--- config.mk ---
export PLATFORM = asap7
export DESIGN_NAME = algo_1rw_a25_req_sched
export DESIGN_NICKNAME = d
export VERILOG_FILES = /design/src/rtl/algo_1rw_a25_pkg.sv /design/src/rtl/algo_1rw_a25_req_fifo.sv /design/src/rtl/algo_1rw_a25_req_sched.sv
export SDC_FILE = /design/constraint.sdc
export NUM_CORES = 1
export LEC_CHECK = 0
export CAP_MARGIN = 0
export CORE_MARGIN = 1
export CORE_UTILIZATION = 50
export CORNER = TC
export CTS_BUF_LIST = BUFx16f_ASAP7_75t_R
export DETAILED_ROUTE_END_ITERATION = 16
export DONT_BUFFER_PORTS = 1
export HOLD_SLACK_MARGIN = 3.0
export PLACE_DENSITY = 0.74
export REMOVE_ABC_BUFFERS = 1
export SETUP_SLACK_MARGIN = 15.0
export SLEW_MARGIN = 25
export SYNTH_ARGS = -nofsm -noshare
export SYNTH_HDL_FRONTEND = slang
export SYNTH_SLANG_ARGS = --single-unit
--- constraint.sdc ---
# times in ps, capacitances in fF
create_clock -name clk -period 442 [get_ports clk]
set_clock_uncertainty 5 [all_clocks]
set_input_delay 22.1 -clock clk [delete_from_list [all_inputs] [get_ports clk]]
set_output_delay 22.1 -clock clk [all_outputs]
set_load 3 [all_outputs]
--- src/rtl/algo_1rw_a25_pkg.sv ---
// Shared definitions for the 1rw_a25 request scheduler: issue opcodes and
// the refresh-period rule.
package algo_1rw_a25_pkg;

    typedef enum logic [1:0] {
        OP_IDLE  = 2'd0,
        OP_REFR  = 2'd1,
        OP_READ  = 2'd2,
        OP_WRITE = 2'd3
    } op_e;

    // With half-step enabled, odd phases stretch the period by one ready cycle.
    function automatic int refr_period(input int reffreq, input int reffrhf, input logic phase);
        return ((reffrhf != 0) && phase) ? reffreq + 1 : reffreq;
    endfunction

endpackage

--- src/rtl/algo_1rw_a25_req_fifo.sv ---
// Request FIFO: registered count, pointer-based storage, no bypass.
// Latency 1 cycle push-to-visible head; pushes must be gated by !o_full, pops by !o_empty.
module algo_1rw_a25_req_fifo #(
    parameter int EW    = 46,
    parameter int DEPTH = 4,
    parameter int BITD  = 2
) (
    input  logic            clk,
    input  logic            rst,
    input  logic            i_push,
    input  logic [EW-1:0]   i_push_dat,
    input  logic            i_pop,
    output logic [EW-1:0]   o_head_dat,
    output logic            o_full,
    output logic            o_empty,
    output logic [BITD:0]   o_cnt
);

    logic [EW-1:0]   r_mem [DEPTH];
    logic [BITD-1:0] r_wptr;
    logic [BITD-1:0] r_rptr;
    logic [BITD:0]   r_cnt;

    assign o_full     = (r_cnt == (BITD+1)'(DEPTH));
    assign o_empty    = (r_cnt == '0);
    assign o_cnt      = r_cnt;
    assign o_head_dat = r_mem[r_rptr];

    always_ff @(posedge clk) begin
        if (i_push) begin
            r_mem[r_wptr] <= i_push_dat;
        end
    end

    // Pointers are BITD wide, so wrap modulo DEPTH comes for free.
    always_ff @(posedge clk or posedge rst) begin
        if (rst) begin
            r_wptr <= '0;
            r_rptr <= '0;
            r_cnt  <= '0;
        end else begin
            if (i_push) r_wptr <= r_wptr + 1'b1;
            if (i_pop)  r_rptr <= r_rptr + 1'b1;
            case ({i_push, i_pop})
                2'b10:   r_cnt <= r_cnt + 1'b1;
                2'b01:   r_cnt <= r_cnt - 1'b1;
                default: r_cnt <= r_cnt;
            endcase
        end
    end

endmodule

--- src/rtl/algo_1rw_a25_req_sched.sv ---
// Request scheduler in front of the 1rw_a25 core: buffers client requests and
// interleaves refresh slots; issue is registered (accept-to-issue >= 2 cycles).
// Backpressure: cl_rdy drops when the FIFO is full; core ready=0 freezes issue and refresh.
module algo_1rw_a25_req_sched
    import algo_1rw_a25_pkg::*;
#(
    parameter int WIDTH    = 32,
    parameter int BITADDR  = 13,
    parameter int REFRESH  = 1,
    parameter int REFFREQ  = 6,
    parameter int REFFRHF  = 0,
    parameter int FIFODPTH = 4,
    parameter int BITFIFO  = 2
) (
    input  logic               clk,
    input  logic               rst,
    input  logic               cl_vld,
    output logic               cl_rdy,
    input  logic               cl_write,
    input  logic [BITADDR-1:0] cl_addr,
    input  logic [WIDTH-1:0]   cl_din,
    input  logic               ready,
    output logic               refr,
    output logic               rw_read,
    output logic               rw_write,
    output logic [BITADDR-1:0] rw_addr,
    output logic [WIDTH-1:0]   rw_din,
    output logic [BITFIFO:0]   fifo_cnt
);

    localparam int BITCNT = $clog2(REFFREQ + 2);

    typedef struct packed {
        logic               write;
        logic [BITADDR-1:0] addr;
        logic [WIDTH-1:0]   din;
    } req_t;

    req_t              w_push_dat;
    req_t              w_head;
    logic              w_full;
    logic              w_empty;
    logic              w_push;
    logic              w_pop;
    logic              w_refr_slot;
    logic [BITCNT-1:0] w_period;
    op_e               w_op;

    logic [BITCNT-1:0]  r_cnt;
    logic               r_phase;
    logic               r_refr;
    logic               r_read;
    logic               r_write;
    logic [BITADDR-1:0] r_addr;
    logic [WIDTH-1:0]   r_din;

    assign cl_rdy     = !w_full && !rst;
    assign w_push     = cl_vld && cl_rdy;
    assign w_push_dat = '{write: cl_write, addr: cl_addr, din: cl_din};

    algo_1rw_a25_req_fifo #(
        .EW    ($bits(req_t)),
        .DEPTH (FIFODPTH),
        .BITD  (BITFIFO)
    ) u_fifo (
        .clk        (clk),
        .rst        (rst),
        .i_push     (w_push),
        .i_push_dat (w_push_dat),
        .i_pop      (w_pop),
        .o_head_dat (w_head),
        .o_full     (w_full),
        .o_empty    (w_empty),
        .o_cnt      (fifo_cnt)
    );

    assign w_period    = BITCNT'(refr_period(REFFREQ, REFFRHF, r_phase));
    assign w_refr_slot = (REFRESH != 0) && ready && (r_cnt == w_period - BITCNT'(1));

    // Refresh outranks any pending request in the same slot.
    always_comb begin
        w_op = OP_IDLE;
        if (ready) begin
            if (w_refr_slot)   w_op = OP_REFR;
            else if (!w_empty) w_op = w_head.write ? OP_WRITE : OP_READ;
        end
    end

    assign w_pop = (w_op == OP_READ) || (w_op == OP_WRITE);

    always_ff @(posedge clk or posedge rst) begin
        if (rst) begin
            r_cnt   <= '0;
            r_phase <= 1'b0;
        end else if (ready) begin
            if (w_refr_slot) begin
                r_cnt   <= '0;
                r_phase <= ~r_phase;
            end else begin
                r_cnt   <= r_cnt + 1'b1;
            end
        end
    end

    always_ff @(posedge clk or posedge rst) begin
        if (rst) begin
            r_refr  <= 1'b0;
            r_read  <= 1'b0;
            r_write <= 1'b0;
            r_addr  <= '0;
            r_din   <= '0;
        end else begin
            r_refr  <= (w_op == OP_REFR);
            r_read  <= (w_op == OP_READ);
            r_write <= (w_op == OP_WRITE);
            if (w_pop) begin
                r_addr <= w_head.addr;
                r_din  <= w_head.din;
            end
        end
    end

    assign refr     = r_refr;
    assign rw_read  = r_read;
    assign rw_write = r_write;
    assign rw_addr  = r_addr;
    assign rw_din   = r_din;

endmodule

==> qor.yml, run 1 <==
floorplan:
  fp.dieW_um: 19.7
  initial_utilization_pct: 50.7
  rows: 65
  core_area_um2: 310
  num_io_pins: 102
  die_h_um: 19.7
  die-area_um2: 389
pwr:
  p_leak_nw: 139
  pwr-share-comb_pct: 43.9
  pwr_density_cell_nw_per_um2: 19100
  p_int_mw: 2.28
  clkPwrFrac_pct: 14.3
  power_frac_seq_pct: 41.8
  power_switching_mw: 1.15
  swShare_pct: 33.6
  power_mw: 3.43
  ir_drop_v: 0.00583
yosys:
  synth_most_common_cell: "DFFHQNx1"
  ys_seq_area_share_pct: 48.1
  synth_cell_type_count: 28
  syn_area_um2: 157
  yosysTopAreaCell: "DFFHQNx1"
  synth.area.top_cells: "DFFHQNx1 34%, DFFASRHQNx1 14%, NAND2x1 8.4%"
  synth_common_cells: "184 x DFFHQNx1, 151 x NAND2x1, 149 x INVx1"
  synth-main-ff-cell: "DFFHQNx1"
  yosysTopAreaCellShare_pct: 34.1
  async_flop_share_pct: 24.0
  synth_area_per_cell_um2: 0.135
  synth-seq-cells: 242
  synth_cells: 1165
  ys_warn_count: 1
detailed_routing:
  via_per_inst: 7.06
  wl_mm: 3.03
  vias: 10811
  dr_wl_m3_mm: 1.41
  antenna_left: 0
  wl_m4_um: 306
  firstDrtPassIters: 4
  drt_iter0_drc: 263
  wl_per_cell_um: 1.98
  wirelength_m2_mm: 1.23
  drc_errors: 0
worst_setup_path:
  r2r_cells: 7
  critPathRequiredTime_ps: 499
  arrival_ps: 426
  crit_type: "reg2reg"
  crit_path_start_kind: "register"
  r2r_slack_ps: 73
  slowest_stage: "DFFASRHQNx1"
  critical_path_buf_inv_count: 2
  timing.rr.start: "u_fifo.o_cnt[1]"
  critPathTopFamily: "simple AND/OR/NAND/NOR gates"
  cp_max_fo: 41
  cpPeakStageDelay_ps: 84
  cp-end-kind: "register"
  reg2reg_to: "u_fifo.r_mem[1][2]"
  crit_chain: "NAND2x2 -> OA211x2 -> AND3x4 -> BUFx10 -> NOR2x1 -> AO21x1 -> BUFx2"
timing:
  slew_headroom_pct: 28.7
  fmax_ghz: 2.71
  grt_setup_unrepaired: "false"
  tightest_slew_ps: 228
  hold_viol: 0
  post-route-period-util_pct: 83.5
  drv_slew: 0
  hold_ws_ps: 4.93
  tns_ps: 0
  finalCriticalPeriod_ps: 369
  setup_viol: 0
clocking:
  postCtsSetupBuffers: 0
  clk-insertion-delay-late_ps: 69
  clkTransAtPathRegs_ps: 17
  cts_tree: "built"
  cts-resized-gates: 0
  numCtsBuffers: 15
  clk_path_buf_depth: 3
  htree_levels: 1
  cts.sinks: 242
  cts-hold-fix-buffers: 224
  cts_root_buf: "BUFx16f"
global_route:
  grt_max_degree: 120
  grt_pass1_wl_mm: 4.86
  grt_pass1_vias: 10028
  track_usage_pct: 9.36
  overflow: 0
final_layout:
  num-fill-cells: 1587
  drive_above_1_share_pct: 38.7
  diodes: 0
  regArea_um2: 75.6
  syn_to_final_growth_pct: 14.6
  final_util_pct: 58.1
  multiInputGateArea_um2: 66.7
  final_nets: 1443
placed_design:
  place.gp.congestion: 0.530
  post-dp-hpwl_mm: 1.73
  io_buffer_count: 0
hold_path:
  min_path_type: "in2reg"
  hold_path_depth: 4
  min_to: "u_fifo.r_mem[2][5]"
  min_from: "cl_din[5]"
run_status:
  outcome: "finished clean"
flow_run:
  maxCapViolations: 0
power groups by stage:
stage	logic (mW)	registers [mW]	clock network, mW
after global placement	1.38	1.45	0
final	1.51	1.43	0.491
after global routing	1.58	1.45	0.510
after detailed placement	1.39	1.45	0
after CTS	1.50	1.43	0.494
after floorplan	1.15	1.51	0
how the worst max path moves through the flow:
stage               cells past startpoint             start  slack, ps                   to
finish                                  7   u_fifo.o_cnt[1]         73   u_fifo.r_mem[1][2]
global route                            7   u_fifo.o_cnt[1]         57   u_fifo.r_mem[1][2]
CTS                                     7   u_fifo.o_cnt[1]         77   u_fifo.r_mem[1][2]
detailed placement                      5   u_fifo.o_cnt[1]         96  u_fifo.r_mem[1][34]
global placement                        6   u_fifo.o_cnt[1]        102  u_fifo.r_mem[1][17]
floorplan                               4  u_fifo.r_rptr[1]       -364              rw_read
metal layers:
metal	vias up	part of all wire (%)	track usage, %
M7	-	0	0
M4	71	10	1.63
M6	0	0	0
M5	0	2.4	1.49
M3	601	47	18.8
M2	5909	41	23.6
M1	4230	-	-
flip-flops by register name, summed over array words and instances (netlist names):
| signal | cells |
|---|---|
| u_fifo.o_cnt | 3 |
| rw_read | 1 |
| rw_write | 1 |
| r_cnt | 3 |
| u_fifo.r_wptr | 2 |
| u_fifo.r_rptr | 2 |
| refr | 1 |
| rw_din | 32 |
| u_fifo.r_mem | 184 |
| rw_addr | 13 |
metrics by stage:
stage	instances	cell area, um2	worst slack, ps
floorplan	1132	151	-364
global placement	1280	158	102
detailed placement	1280	158	95.8
CTS	1530	180	77.0
global route	1532	180	56.9
finish	1532	180	73.1
area by class of cell:
type,count,area share [%]
Clock buffer,15,2.67
Clock inverter,11,0.664
Inverter,150,3.66
Multi-Input combinational cell,682,37.1
Sequential cell,242,42.0
Tap cell,130,2.11
Tie cell,58,1.41
Timing Repair Buffer,244,10.4
worst reg2reg max path: stages, from the launching register on:
cell,delay [ps]
DFFASRHQNx1,84
NAND2x2,28
OA211x2,46
AND3x4,74
BUFx10,62
NOR2x1,24
AO21x1,23
BUFx2,18
cell usage in the layout (no fill, tap or decap), types with 61 or more instances in the layout:
cell / n
AO21x1: 61
AO21x2: 68
BUFx2: 226
DFFHQNx1: 184
INVx1: 150
NAND2x1: 151
NOR2x1: 89
OA211x2: 94
OA21x2: 97
logic make-up (layout without fill, tap and decap cells):
| kind of cell | Yosys count | after routing | share of synthesized area [%] |
|---|---|---|---|
| and+or+nand+nor | 341 | 341 | 19.6 |
| AOI/OAI and AO/OA | 335 | 335 | 22.3 |
| DFF | 242 | 242 | 48.1 |
| buffers and inverters | 240 | 420 | 9.35 |
| xor gates and xnor gates | 6 | 6 | 0.612 |
| other | 1 | 58 | 0.0278 |
Power figures use the tool's default switching activity.
==> run 2, diff against run 1 <==
- ABC_AREA: default -> 1
- clock period: 442 -> 350 ps (I/O delays scaled with it)
==> qor.yml, run 2 <==
run_status:
  outcome: "finished, violations left"  # was finished clean
  violations: "negative hold slack, negative setup slack"
worst_setup_path:
  arrival_ps: 416  # was 426 ps
  timing.rr.start: "u_fifo.o_cnt[1]"  # unchanged
  crit_type: "reg2reg"  # unchanged
  crit_chain: "NAND2x2 -> OAI21x1 -> NOR2x2 -> NAND2x2 -> NOR2x2 -> BUFx8 -> NAND2x1 -> OAI21x1"  # was NAND2x2 -> OA211x2 -> AND3x4 -> BUFx10 -> NOR2x1 -> AO21x1 -> BUFx2
  critPathRequiredTime_ps: 400  # was 499 ps
  r2r_cells: 8  # was 7
  cp_max_fo: 54  # was 41
  reg2reg_to: "u_fifo.r_mem[3][38]"  # was u_fifo.r_mem[1][2]
  slowest_stage: "DFFASRHQNx1"  # unchanged
  r2r_slack_ps: -16  # was 73 ps
  crit_path_start_kind: "register"  # unchanged
  cp-end-kind: "register"  # unchanged
  crit_start: "u_fifo.o_cnt[1]"  # unchanged
  cpPeakStageDelay_ps: 72  # was 84 ps
  crit_end: "u_fifo.r_mem[3][38]"  # was u_fifo.r_mem[1][2]
detailed_routing:
  firstDrtPassIters: 4  # unchanged
  wl_per_cell_um: 1.84  # was 1.98 um
  vias: 9999  # was 10,811
  drt_iter0_drc: 124  # was 263
  wl_mm: 2.73  # was 3.03 mm
  antenna_left: 0  # unchanged
  via_per_inst: 6.75  # was 7.06
  drc_errors: 0  # unchanged
pwr:
  clkPwrFrac_pct: 14.9  # was 14.3%
  power_switching_mw: 1.50  # was 1.15 mW
  pwr-share-comb_pct: 39.1  # was 43.9%
  ir_drop_v: 0.00728  # was 0.00583 V
  pwr_density_cell_nw_per_um2: 22800  # was 19,100 nW/um2
  power_mw: 4.12  # was 3.43 mW
  p_int_mw: 2.62  # was 2.28 mW
  power_frac_seq_pct: 46.0  # was 41.8%
  swShare_pct: 36.4  # was 33.6%
  p_leak_nw: 142  # was 139 nW
timing:
  post-route-period-util_pct: 104  # was 83.5%
  setup_ws_ps: -15.7  # was 73.1 ps
  setup_viol: 12  # was 0
  grt_setup_unrepaired: "true"  # was false
  tightest_slew_ps: 209  # was 228 ps
  fmax_ghz: 2.73  # was 2.71 GHz
  slew_headroom_pct: 34.8  # was 28.7%
  hold_viol: 2  # was 0
  hold_ws_ps: -2.80  # was 4.93 ps
  drv_slew: 0  # unchanged
  tns_ps: -108  # was 0 ps
  finalCriticalPeriod_ps: 366  # was 369 ps
yosys:
  synth-main-ff-cell: "DFFHQNx1"  # unchanged
  synth_common_cells: "200 x OAI21x1, 192 x NAND2x1, 184 x DFFHQNx1"  # was 184 x DFFHQNx1, 151 x NAND2x1, 149 x INVx1
  synth_cell_type_count: 27  # was 28
  async_flop_share_pct: 24.0  # unchanged
  synth-seq-cells: 242  # unchanged
  synth_area_per_cell_um2: 0.139  # was 0.135 um2
  ys_warn_count: 1  # unchanged
  ys_seq_area_share_pct: 46.4  # was 48.1%
  syn_area_um2: 163  # was 157 um2
  synth_cells: 1170  # was 1,165
  yosysTopAreaCell: "DFFHQNx1"  # unchanged
  synth.area.top_cells: "DFFHQNx1 33%, OAI21x1 14%, DFFASRHQNx1 14%"  # was DFFHQNx1 34%, DFFASRHQNx1 14%, NAND2x1 8.4%
  synth_most_common_cell: "OAI21x1"  # was DFFHQNx1
  yosysTopAreaCellShare_pct: 32.9  # was 34.1%
global_route:
  grt_max_degree: 115  # was 120
  overflow: 0  # unchanged
  grt_pass1_vias: 9675  # was 10,028
  track_usage_pct: 8.41  # was 9.36%
  grt_pass1_wl_mm: 4.57  # was 4.86 mm
hold_path:
  min_path_type: "in2async"  # was in2reg
final_layout:
  largest-register: "u_fifo.r_mem"  # unchanged
  num-fill-cells: 1664  # was 1,587
  syn_to_final_growth_pct: 10.9  # was 14.6%
  final_nets: 1391  # was 1,443
  drive_above_1_share_pct: 21.7  # was 38.7%
  diodes: 0  # unchanged
  mostFrequentLayoutCells: "200 x OAI21x1, 192 x NAND2x1, 184 x DFFHQNx1"  # was 226 x BUFx2, 184 x DFFHQNx1, 151 x NAND2x1
  largest_reg_flops: 184  # unchanged
  final_common_cell: "OAI21x1"  # was BUFx2
  stdcell_area_um2: 181  # was 180 um2
floorplan:
  die-area_um2: 402  # was 389 um2
  core_area_um2: 320  # was 310 um2
  rows: 66  # was 65
  initial_utilization_pct: 50.8  # was 50.7%
  die_h_um: 20.0  # was 19.7 um
  num_io_pins: 102  # unchanged
  fp.dieW_um: 20.0  # was 19.7 um
placed_design:
  post-dp-hpwl_mm: 1.74  # was 1.73 mm
  dpl-instance-area_um2: 163  # was 158 um2
  io_buffer_count: 0  # unchanged
  place.gp.congestion: 0.530  # about the same
  place_worst_setup_slack_ps: 22.0  # was 95.8 ps
clocking:
  clk_path_buf_depth: 3  # unchanged
  clk-insertion-delay-late_ps: 69  # about the same
  cts_tree: "built"  # unchanged
  cts.sinks: 242  # unchanged
  cts_root_buf: "BUFx16f"  # unchanged
  htree_levels: 1  # unchanged
  clkTransAtPathRegs_ps: 17  # about the same
  numCtsBuffers: 15  # unchanged
flow_run:
  maxCapViolations: 0  # unchanged
run 2: what timing repair did:
action,CTS,global route
setup endpoints to repair,0,106
hold endpoints to repair,252,0
setup buffers,0,2
gates resized for setup,0,1
hold buffers,155,0
run 2: through the flow:
stage	hold WS (ps)	std cells	util (%)
final	-2.80	1481	56.3
after global routing	5.58	1481	56.3
after CTS	3.25	1479	56.3
after floorplan	20.0	1149	-
after detailed placement	21.0	1299	50.9
after global placement	20.5	1299	50.9
run 2: final cells by class:
class | instances | area, um2 | share of cell area, %
flip-flops and latches | 242 | 75.6 | 41.9
multi-input cells | 764 | 74.7 | 41.4
repair buffers | 175 | 14.1 | 7.83
clock buffers | 15 | 4.81 | 2.66
well taps | 132 | 3.85 | 2.13
inverters | 85 | 3.79 | 2.10
tie cells | 58 | 2.54 | 1.41
clock inverters | 10 | 1.08 | 0.598
run 2: cells by family after synthesis:
logic type,after synthesis,synth area share [%]
flip-flops,242,46.4
other,1,0.0269
AO/OA/AOI/OAI,374,24.2
buffers and inverters,163,7.65
XOR/XNOR,7,0.689
AND/OR/NAND/NOR,383,21.0
run 2: metal layers:
| layer | wire [um] | vias to the layer above | track usage [%] |
|---|---|---|---|
| M1 | - | 4031 | - |
| M3 | 1330 | 368 | 17.3 |
| M5 | 75 | 0 | 1.69 |
| M7 | 0 | - | 0 |
| M6 | 0 | 0 | 0 |
| M4 | 189 | 73 | 1.89 |
| M2 | 1130 | 5527 | 20.0 |
run 2: critical path: cells and delay by family (launching register included):
family | cells | cell delay, ps
simple gates | 5 | 142
flops | 1 | 72
buf+inv | 1 | 38
compound gates | 2 | 38
run 2: worst min path at each step:
stage | to | startpoint | slack, ps | depth (start not counted)
after global routing | u_fifo.o_cnt[1] | rst | 6 | 6
after detailed placement | u_fifo.r_mem[2][31] | cl_din[31] | 21 | 2
final | u_fifo.o_cnt[2] | rst | -3 | 3
after global placement | u_fifo.r_mem[2][31] | cl_din[31] | 21 | 2
after floorplan | u_fifo.r_mem[0][0] | cl_din[0] | 20 | 2
after CTS | u_fifo.o_cnt[1] | rst | 3 | 6
run 2: power groups by stage:
stage / combinational (mW) / sequential (mW) / clock, mW
floorplan: 1.33 / 1.95 / 0
global placement: 1.54 / 1.92 / 0
detailed placement: 1.56 / 1.93 / 0
CTS: 1.61 / 1.90 / 0.621
global route: 1.71 / 1.92 / 0.643
finish: 1.61 / 1.89 / 0.614
==> run 3, diff against run 2 <==
- PLACE_DENSITY: 0.74 -> 0.8
==> qor.yml, run 3 (synthesis gave the netlist of run 2 again) <==
worst_setup_path:
  cp_max_fo: 32  # was 54
  crit_start: "u_fifo.o_cnt[1]"  # unchanged
  cpPeakStageDelay_ps: 69  # was 72 ps
  critPathRequiredTime_ps: 406  # was 400 ps
  reg2reg_to: "u_fifo.r_mem[3][31]"  # was u_fifo.r_mem[3][38]
  slowest_stage: "DFFASRHQNx1"  # unchanged
  crit_end: "u_fifo.r_mem[3][31]"  # was u_fifo.r_mem[3][38]
  r2r_cells: 10  # was 8
  timing.rr.start: "u_fifo.o_cnt[1]"  # unchanged
  cp-end-kind: "register"  # unchanged
  crit_path_start_kind: "register"  # unchanged
  critical_path_buf_inv_count: 3  # was 1
  r2r_slack_ps: 21  # was -16 ps
  crit_cells: 10  # was 8
  crit_chain: "NAND2x2 -> OAI21x1 -> NOR2x2 -> NAND2x2 -> NOR2x2 -> BUFx6f -> NAND2x1 -> BUFx2 -> OAI21x1 -> BUFx2"  # was NAND2x2 -> OAI21x1 -> NOR2x2 -> NAND2x2 -> NOR2x2 -> BUFx8 -> NAND2x1 -> OAI21x1
  critPathTopFamily: "simple AND/OR/NAND/NOR gates"  # unchanged
  arrival_ps: 386  # was 416 ps
  crit_type: "reg2reg"  # unchanged
placed_design:
  dpl-instance-area_um2: 164  # was 163 um2
  io_buffer_count: 0  # unchanged
  post-dp-hpwl_mm: 1.80  # was 1.74 mm
  place.gp.congestion: 0.534  # was 0.530
  place_worst_setup_slack_ps: 35.4  # was 22.0 ps
timing:
  hold_viol: 0  # was 2
  drv_slew: 0  # unchanged
  slew_headroom_pct: 38.6  # was 34.8%
  post-route-period-util_pct: 94.1  # was 104%
  grt_setup_unrepaired: "true"  # unchanged
  tightest_slew_ps: 197  # was 209 ps
  fmax_ghz: 3.04  # was 2.73 GHz
  finalCriticalPeriod_ps: 329  # was 366 ps
  setup_ws_ps: 20.6  # was -15.7 ps
  setup_viol: 0  # was 12
global_route:
  track_usage_pct: 8.63  # was 8.41%
  grt_pass1_vias: 10023  # was 9,675
  overflow: 0  # unchanged
  grt_max_degree: 115  # unchanged
  grt_pass1_wl_mm: 4.70  # was 4.57 mm
flow_run:
  maxCapViolations: 0  # unchanged
clocking:
  clk_path_buf_depth: 3  # unchanged
  htree_levels: 1  # unchanged
  cts_tree: "built"  # unchanged
  cts.sinks: 242  # unchanged
  clk-insertion-delay-late_ps: 68  # was 69 ps
  cts_root_buf: "BUFx16f"  # unchanged
  clkTransAtPathRegs_ps: 17  # about the same
  numCtsBuffers: 15  # unchanged
final_layout:
  largest-register: "u_fifo.r_mem"  # unchanged
  syn_to_final_growth_pct: 14.7  # was 10.9%
  regArea_um2: 75.6  # unchanged
  stdcell_area_um2: 187  # was 181 um2
  final_nets: 1475  # was 1,391
  drive_above_1_share_pct: 26.2  # was 21.7%
  largest_reg_flops: 184  # unchanged
  final_common_cell: "BUFx2"  # was OAI21x1
  diodes: 0  # unchanged
  num-fill-cells: 1614  # was 1,664
  mostFrequentLayoutCells: "224 x BUFx2, 200 x OAI21x1, 192 x NAND2x1"  # was 200 x OAI21x1, 192 x NAND2x1, 184 x DFFHQNx1
  multiInputGateArea_um2: 74.7  # about the same
detailed_routing:
  antenna_left: 0  # unchanged
  firstDrtPassIters: 4  # unchanged
  drc_errors: 0  # unchanged
  vias: 10539  # was 9,999
  wl_per_cell_um: 1.86  # was 1.84 um
  drt_iter0_drc: 176  # was 124
  via_per_inst: 6.73  # was 6.75
  wl_mm: 2.91  # was 2.73 mm
pwr:
  p_int_mw: 2.67  # was 2.62 mW
  swShare_pct: 36.2  # was 36.4%
  pwr_density_cell_nw_per_um2: 22400  # was 22,800 nW/um2
  power_switching_mw: 1.51  # was 1.50 mW
  p_leak_nw: 152  # was 142 nW
  clkPwrFrac_pct: 14.4  # was 14.9%
  pwr-share-comb_pct: 40.3  # was 39.1%
  ir_drop_v: 0.00705  # was 0.00728 V
  power_frac_seq_pct: 45.3  # was 46.0%
hold_path:
  min_path_type: "in2async"  # unchanged
floorplan:
  fp.dieW_um: 20.0  # unchanged
  die-area_um2: 402  # unchanged
  core_area_um2: 320  # unchanged
  initial_utilization_pct: 50.8  # unchanged
  num_io_pins: 102  # unchanged
  die_h_um: 20.0  # unchanged
  rows: 66  # unchanged
run_status:
  outcome: "finished clean"  # was finished, violations left
run 3: worst min-delay path by stage:
stage	to	from	cells after the start
floorplan	u_fifo.r_mem[0][0]	cl_din[0]	2
CTS	u_fifo.o_cnt[2]	rst	3
global placement	u_fifo.r_mem[2][43]	cl_addr[11]	2
finish	u_fifo.o_cnt[2]	rst	3
global route	u_fifo.r_mem[1][44]	cl_addr[12]	5
detailed placement	u_fifo.r_mem[0][34]	cl_addr[2]	2
run 3: area by class of cell:
cell class,count,share of cell area (%)
Clock inverter,10,0.390
Inverter,85,2.03
Timing Repair Buffer,259,11.1
Tie cell,58,1.36
Sequential cell,242,40.5
Tap cell,132,2.06
Clock buffer,15,2.58
Multi-Input combinational cell,764,40.0
run 3: power by group through the flow:
| stage | Sequential, mW | Clock, mW | Combinational (mW) |
|---|---|---|---|
| detailed placement | 1.93 | 0 | 1.57 |
| global placement | 1.92 | 0 | 1.55 |
| floorplan | 1.95 | 0 | 1.33 |
| CTS | 1.90 | 0.607 | 1.68 |
| finish | 1.90 | 0.603 | 1.69 |
| global route | 1.92 | 0.630 | 1.78 |
run 3: repair_timing:
item | 4_1_cts | 5_1_grt
endpoints found under the setup margin | 0 | 30
hold endpoints to repair | 250 | 0
gates resized for setup | 0 | 2
hold buffers | 224 | 0
setup buffers | 0 | 10
run 3: metrics by stage:
stage	hold WS [ps]	power [mW]	setup TNS (ps)	instances	utilization, %
floorplan	20.0	3.28	-66436	1149	-
global placement	20.4	3.47	0	1305	51.1
detailed placement	20.8	3.50	0	1305	51.1
CTS	6.30	4.19	0	1554	57.9
global route	6.19	4.33	0	1565	58.3
finish	4.02	4.19	0	1565	58.3
run 3: layer usage:
metal  part of all wire, %  wire length, um  global-route usage [%]  up-vias
M2                      39             1140                    20.0     5807
M5                     2.1               62                    1.38        0
M7                       0                0                       0        -
M1                       -                -                       -     4199
M6                       0                0                       0        0
M4                     8.8              255                    1.91       73
M3                      50             1450                    18.4      460
run 3: worst min-delay path, stage by stage:
cell	delay [ps]
BUFx2	16
INVx2	8
BUFx3	76
